==> config.mk <==
export PLATFORM = ihp-sg13g2
export DESIGN_NAME = lockpick_engine
export DESIGN_NICKNAME = d
export VERILOG_FILES = /design/src/rtl/lockpick_engine.sv
export SDC_FILE = /design/constraint.sdc
export NUM_CORES = 2
export LEC_CHECK = 0
export BUFFER_PORTS_ARGS = -buffer_cell sg13g2_buf_1
export CAP_MARGIN = 20
export CORE_UTILIZATION = 35
export DETAILED_ROUTE_END_ITERATION = 6
export GPL_TIMING_DRIVEN = 0
export PLACE_DENSITY = 0.49
export SETUP_SLACK_MARGIN = 0.5
export SLEW_MARGIN = 20
export SYNTH_ARGS = -nofsm -noshare
export SYNTH_HDL_FRONTEND = slang
export SYNTH_SLANG_ARGS = --single-unit
==> constraint.sdc <==
create_clock -name clk -period 2.1 [get_ports clk]
set_input_delay 0.21 -clock clk [delete_from_list [all_inputs] [get_ports clk]]
set_output_delay 0.21 -clock clk [all_outputs]
set_load 0.02 [all_outputs]
==> src/rtl/lockpick_engine.sv <==
// Key-guessing challenge engine: loads two key words, hashes their XOR and compares the
// result against TARGET, streaming a verdict message and enforcing a lockout after misses.
module lockpick_engine #(
  parameter int unsigned KEY_BYTES    = 32,
  parameter int unsigned ROUNDS       = 3,
  parameter int unsigned MAX_ATTEMPTS = 3,
  parameter int unsigned COOLDOWN     = 16,
  parameter logic [8*KEY_BYTES-1:0] TARGET = (8*KEY_BYTES)'(
    256'hCAFEBABE12345678DEADBEEFFEEDFACEC001D00DBADC0DE5BAADF00D0BADBEEF)
) (
  input  logic       clk,
  input  logic       rst,
  input  logic       start,
  input  logic       in_valid,
  output logic       in_ready,
  input  logic [7:0] in_data,
  output logic       out_valid,
  input  logic       out_ready,
  output logic [7:0] out_data,
  output logic [1:0] status,
  output logic [2:0] attempts,
  output logic       busy
);

  localparam int unsigned W  = 8 * KEY_BYTES;
  localparam int unsigned CW = $clog2(KEY_BYTES);
  localparam logic [W-1:0] C = {(KEY_BYTES / 8){64'h9E3779B97F4A7C15}};

  localparam logic [1:0] StatusIdle = 2'b00;
  localparam logic [1:0] StatusErr  = 2'b01;
  localparam logic [1:0] StatusWin  = 2'b10;
  localparam logic [1:0] StatusLock = 2'b11;

  typedef enum logic [2:0] {
    StIdle, StLoadA, StLoadB, StHash, StCompare, StOutput, StCooldown
  } state_e;

  state_e          state_q, state_d;
  logic [CW-1:0]   cnt_q, cnt_d;
  logic [3:0]      rnd_q, rnd_d;
  logic [7:0]      cd_q, cd_d;
  logic [2:0]      att_q, att_d, att_inc;
  logic [1:0]      status_q, status_d;
  logic [W-1:0]    key_a_q, s_q, s_round;
  logic [31:0]     msg_word;
  logic            in_xfer, out_xfer, last_byte, match;

  assign in_ready  = (state_q == StLoadA) || (state_q == StLoadB);
  assign out_valid = (state_q == StOutput);
  assign busy      = (state_q != StIdle);
  assign status    = status_q;
  assign attempts  = att_q;

  assign in_xfer   = in_valid && in_ready;
  assign out_xfer  = out_valid && out_ready;
  assign last_byte = (cnt_q == CW'(KEY_BYTES - 1));
  assign match     = (s_q == TARGET);
  assign att_inc   = (att_q < 3'(MAX_ATTEMPTS)) ? att_q + 3'd1 : att_q;
  assign s_round   = {s_q[W-14:0], s_q[W-1:W-13]} ^ (s_q + C);

  always_comb begin
    msg_word = 32'hBAD0BAD0;
    unique case (status_q)
      StatusWin:  msg_word = 32'hFACEFACE;
      StatusLock: msg_word = 32'hDEADDEAD;
      default:    msg_word = 32'hBAD0BAD0;
    endcase
    // The message repeats the 32-bit word, so byte j is word byte j mod 4.
    out_data = out_valid ? msg_word[{cnt_q[1:0], 3'b000} +: 8] : 8'h00;
  end

  always_comb begin
    state_d  = state_q;
    cnt_d    = cnt_q;
    rnd_d    = rnd_q;
    cd_d     = cd_q;
    att_d    = att_q;
    status_d = status_q;
    unique case (state_q)
      StIdle: begin
        if (start) begin
          state_d  = StLoadA;
          cnt_d    = '0;
          att_d    = 3'd0;
          status_d = StatusIdle;
        end
      end
      StLoadA, StLoadB: begin
        if (in_xfer) begin
          if (last_byte) begin
            state_d = (state_q == StLoadA) ? StLoadB : StHash;
            cnt_d   = '0;
            rnd_d   = 4'd0;
          end else begin
            cnt_d = cnt_q + CW'(1);
          end
        end
      end
      StHash: begin
        if (rnd_q == 4'(ROUNDS - 1)) begin
          state_d = StCompare;
          rnd_d   = 4'd0;
        end else begin
          rnd_d = rnd_q + 4'd1;
        end
      end
      StCompare: begin
        state_d = StOutput;
        cnt_d   = '0;
        if (match) begin
          status_d = StatusWin;
        end else begin
          att_d    = att_inc;
          status_d = (att_inc == 3'(MAX_ATTEMPTS)) ? StatusLock : StatusErr;
        end
      end
      StOutput: begin
        if (out_xfer) begin
          if (last_byte) begin
            cnt_d = '0;
            cd_d  = 8'd0;
            unique case (status_q)
              StatusWin:  state_d = StIdle;
              StatusLock: state_d = StCooldown;
              default:    state_d = StLoadA;
            endcase
          end else begin
            cnt_d = cnt_q + CW'(1);
          end
        end
      end
      StCooldown: begin
        if (cd_q == 8'(COOLDOWN - 1)) begin
          state_d = StIdle;
          cd_d    = 8'd0;
        end else begin
          cd_d = cd_q + 8'd1;
        end
      end
      default: state_d = StIdle;
    endcase
  end

  always_ff @(posedge clk or negedge rst) begin
    if (!rst) begin
      state_q  <= StIdle;
      cnt_q    <= '0;
      rnd_q    <= 4'd0;
      cd_q     <= 8'd0;
      att_q    <= 3'd0;
      status_q <= StatusIdle;
    end else begin
      state_q  <= state_d;
      cnt_q    <= cnt_d;
      rnd_q    <= rnd_d;
      cd_q     <= cd_d;
      att_q    <= att_d;
      status_q <= status_d;
    end
  end

  // S is assembled byte-wise as key_a ^ key_b during LOAD_B, so it is complete on HASH entry.
  always_ff @(posedge clk) begin
    if (in_xfer && state_q == StLoadA) begin
      key_a_q[{cnt_q, 3'b000} +: 8] <= in_data;
    end
    if (in_xfer && state_q == StLoadB) begin
      s_q[{cnt_q, 3'b000} +: 8] <= key_a_q[{cnt_q, 3'b000} +: 8] ^ in_data;
    end
    if (state_q == StHash) begin
      s_q <= s_round;
    end
  end

endmodule

==> results.json <==
{
  "outcome": "finished, violations left",
  "violations_in_the_final_reports": "max-fanout violations, negative setup slack",
  "clock_transition_time_at_the_flip_flop_clock_pins_of_the_worst_setup_and_hold_paths_ns": 0.03,
  "slowest_delay_ns": 0.19,
  "synth_comb_area_leader": "simple AND/OR/NAND/NOR gates",
  "post-place-cells": 5763,
  "die_h_um": 485,
  "synth.area.mux_share_pct": 7.39,
  "worstPathMaxFanout": 5,
  "leakage_nw": 7270,
  "syn-instance-count": 4954,
  "netlist_area_sq_um": 71000,
  "initial_utilization_pct": 35.4,
  "drt_wl_total_um": 281000,
  "totalNegativeSetupSlack_ns": -121.15,
  "cts_buffers": 85,
  "worstSetupEndpointType": "register",
  "synth_largest_area_cell": "sg13g2_dfrbpq_1",
  "cts_tree": "done",
  "timing.final.crit_share_pct": 139,
  "rows": 118,
  "dr_wl_metal3_um": 120000,
  "area_of_the_die_sq_um": 236000,
  "synth_seq_cells": 537,
  "post-route-min-period_ns": 2.91,
  "post_synth_main_area_contributors": "sg13g2_dfrbpq_1, sg13g2_o21ai_1, sg13g2_buf_1",
  "most_used_standard_cells_in_the_synthesized_netlist": "sg13g2_o21ai_1, sg13g2_dfrbpq_1, sg13g2_buf_1",
  "setup_slack_ns": -0.815,
  "hold_path_startpoint": "in_data[7]",
  "start_kind": "register",
  "clk-insertion-delay-late_ns": 0.36,
  "layout-drive-gt1-share_pct": 19.2,
  "hold_path_depth": 2,
  "post-route-util_pct": 47.2,
  "hpwl_dp_um": 217000,
  "switching_share_pct": 39.5,
  "drv_slew": 0,
  "worst_r2r_path_depth": 30,
  "area.growth.synth_to_final_pct": 33.5,
  "cts.sink_count": 537,
  "grt_first_pass_wirelength_um": 375000,
  "synth_compound_gate_area_share_pct": 18.2,
  "power.density_cell_area_nw_per_um2": 717,
  "drt_drc_violations_left": 0,
  "synth-main-ff-cell": "sg13g2_dfrbpq_1",
  "setup_viol_count_final": 308,
  "route.detailed.wl_per_inst_um": 43.7,
  "drtIter0Drc": 4303,
  "timing.reg2reg.setup_slack_ns": -0.81,
  "grt_util_all_layers_pct": 14.8,
  "total_overflow_reported_by_the_global_router": 0,
  "yosys_warnings": 1,
  "io_buffers": 18,
  "floorplan.die.width_um": 485,
  "timing.hold.worst_endpoint": "key_a_q[7]$_DFFE_PP_",
  "synthSimpleGateAreaFrac_pct": 21.4,
  "arrival_ns": 3.13,
  "ioPinCount": 29,
  "wirelength_metal2_um": 127000,
  "ys_seq_area_share_pct": 37.1,
  "drt.antenna.violating_nets": 0,
  "portion_of_total_power_attributed_to_combinational_logic_pct": 58.0,
  "synthMostInstantiatedCell": "sg13g2_o21ai_1",
  "route.vias.total": 44109,
  "synth_top_area_share_pct": 37.1,
  "internal_power_w": 0.0411,
  "vdd_drop_max_mv": 24.9,
  "crit_required_ns": 2.31,
  "root_buffer": "sg13g2_buf_16",
  "critPathMostFrequentCell": "sg13g2_buf_1",
  "timing.final.hold_violations": 0,
  "number_of_global_route_vias_before_repair": 40460,
  "syn_area_per_cell_sq_um": 14.3,
  "core_sq_um": 201000,
  "cts.htree.levels": 4,
  "dr.max_layer_used": "Metal5",
  "antenna_found_initial": 6,
  "fin_cells": 6417,
  "slowest_stage": "sg13g2_dfrbpq_1",
  "worstHoldPathType": "primary input to register",
  "seq_power_share_pct": 26.7,
  "power_frac_clock_pct": 15.4,
  "yosys.area_share.xor_xnor_pct": 6.05,
  "max_freq_mhz": 343,
  "place_congestion": 0.545,
  "place_ws_ns": -2.96,
  "critical_path.reg2reg.startpoint": "s_q[6]$_DFFE_PP_",
  "drt_pass1_iterations": 5,
  "layout.nets": 6417,
  "grt_max_degree": 17,
  "crit_type": "register to register",
  "wl_metal4_um": 31500,
  "worst_slew_margin_rel_pct": 76.2,
  "rsz_0062_raised_after_global_routing": "true",
  "cap_viol_max_count": 0,
  "p_sw_w": 0.0268,
  "clock_path_buffers": 3,
  "max_fanout_violation_count": 1,
  "vias_per_cell": 6.87,
  "floorplan.tapcells": 0,
  "rr_endpoint": "attempts[0]$_DFFE_PN0P_",
  "synth.distinct_cells": 38,
  "worst_pin_slew_ns": 0.597,
  "clock-skew-final_ns": 0.0229
}
## worst max-delay path by stage
stage | endpoint | depth (start not counted) | from | slack, ns
CTS | s_q[250]$_DFFE_PP_ | 19 | s_q[112]$_DFFE_PP_ | -0.61
global route | attempts[0]$_DFFE_PN0P_ | 30 | s_q[6]$_DFFE_PP_ | -0.90
detailed placement | s_q[120]$_DFFE_PP_ | 17 | cnt_q[0]$_DFFE_PN0P_ | -2.96
finish | attempts[0]$_DFFE_PN0P_ | 30 | s_q[6]$_DFFE_PP_ | -0.81
floorplan | s_q[184]$_DFFE_PP_ | 18 | s_q[22]$_DFFE_PP_ | -0.11
global placement | s_q[196]$_DFFE_PP_ | 9 | state_q[2]$_DFFE_PN0P_ | -1.59
## worst max-delay path, delay by kind of cell, from the launching register on
kind                   cells  cell delay [ns]
DFF                        1             0.19
AOI/OAI and AO/OA          1             0.12
and+or+nand+nor            7             0.79
buffers and inverters     22             1.65
## power groups by stage
stage | Combinational (W) | Clock (W) | Sequential (W)
final | 0.0394 | 0.0104 | 0.0181
after global routing | 0.0413 | 0.0109 | 0.0183
after CTS | 0.0357 | 0.0104 | 0.0181
after detailed placement | 0.0304 | 0 | 0.0182
after global placement | 0.0286 | 0 | 0.0181
after floorplan | 0.0188 | 0 | 0.0181
## sequential cells by signal (all words and copies together), names as in the netlist
name      flops
attempts      3
cd_q          8
cnt_q         5
key_a_q     256
rnd_q         4
s_q         256
state_q       3
status        2
## metal layers
layer	global-route usage, %	up-vias
Metal5	0.359	-
Metal4	2.68	144
Metal3	23.0	2733
Metal2	34.4	21234
Metal1	-	19998
## cells in the final DEF (no fill, tap or decap), types with 80 or more instances in the layout
master,Yosys,layout
sg13g2_mux2_1,121,121
sg13g2_buf_8,6,234
sg13g2_xnor2_1,206,206
sg13g2_buf_4,69,156
sg13g2_buf_16,1,185
sg13g2_a21oi_1,279,192
sg13g2_nand3_1,119,119
sg13g2_o21ai_1,645,645
sg13g2_a22oi_1,205,205
sg13g2_a21oi_2,16,103
sg13g2_mux4_1,80,80
sg13g2_xor2_1,90,90
sg13g2_inv_1,147,140
sg13g2_a221oi_1,88,88
sg13g2_nand2_1,473,415
sg13g2_nor3_1,152,108
sg13g2_tiehi,1,512
sg13g2_nor2_1,421,366
sg13g2_buf_2,162,318
sg13g2_dfrbpq_1,537,534
sg13g2_and2_1,105,102
sg13g2_buf_1,490,784
## kinds of logic (layout without fill, tap and decap cells)
group,after synthesis,count (layout)
flip-flops,537,537
AO/OA/AOI/OAI,1296,1296
XOR/XNOR,296,296
multiplexers,201,201
AND/OR/NAND/NOR,1747,1747
buffers and inverters,876,1827
other,1,513
## what timing repair did
action,4_1_cts,5_1_grt
endpoints found under the hold margin,1,0
gates resized for setup,769,407
setup buffers,363,190
setup endpoints to repair,547,547
pin swaps,207,254
hold buffers,1,0
## cell type report
class                           instances  area [sq um]
Clock buffer                           98          4450
Fill cell                           12014        106000
Tie cell                              512          3720
Multi-Input combinational cell       3540         39100
Clock inverter                          1          5.44
Inverter                              148           826
Buffer                                728          8690
Sequential cell                       537         26300
Antenna cell                            1          5.44
Timing Repair Buffer                  852         11600
## stage by stage
step	cell area, sq um	hold slack, ns	total power (W)
finish	94800	0.167	0.0679
global route	94800	0.0737	0.0704
CTS	90500	0.0439	0.0642
detailed placement	78200	0.276	0.0486
global placement	76200	0.271	0.0467
floorplan	76000	0.262	0.0369
No activity file was read; power rests on OpenSTA's default activity.
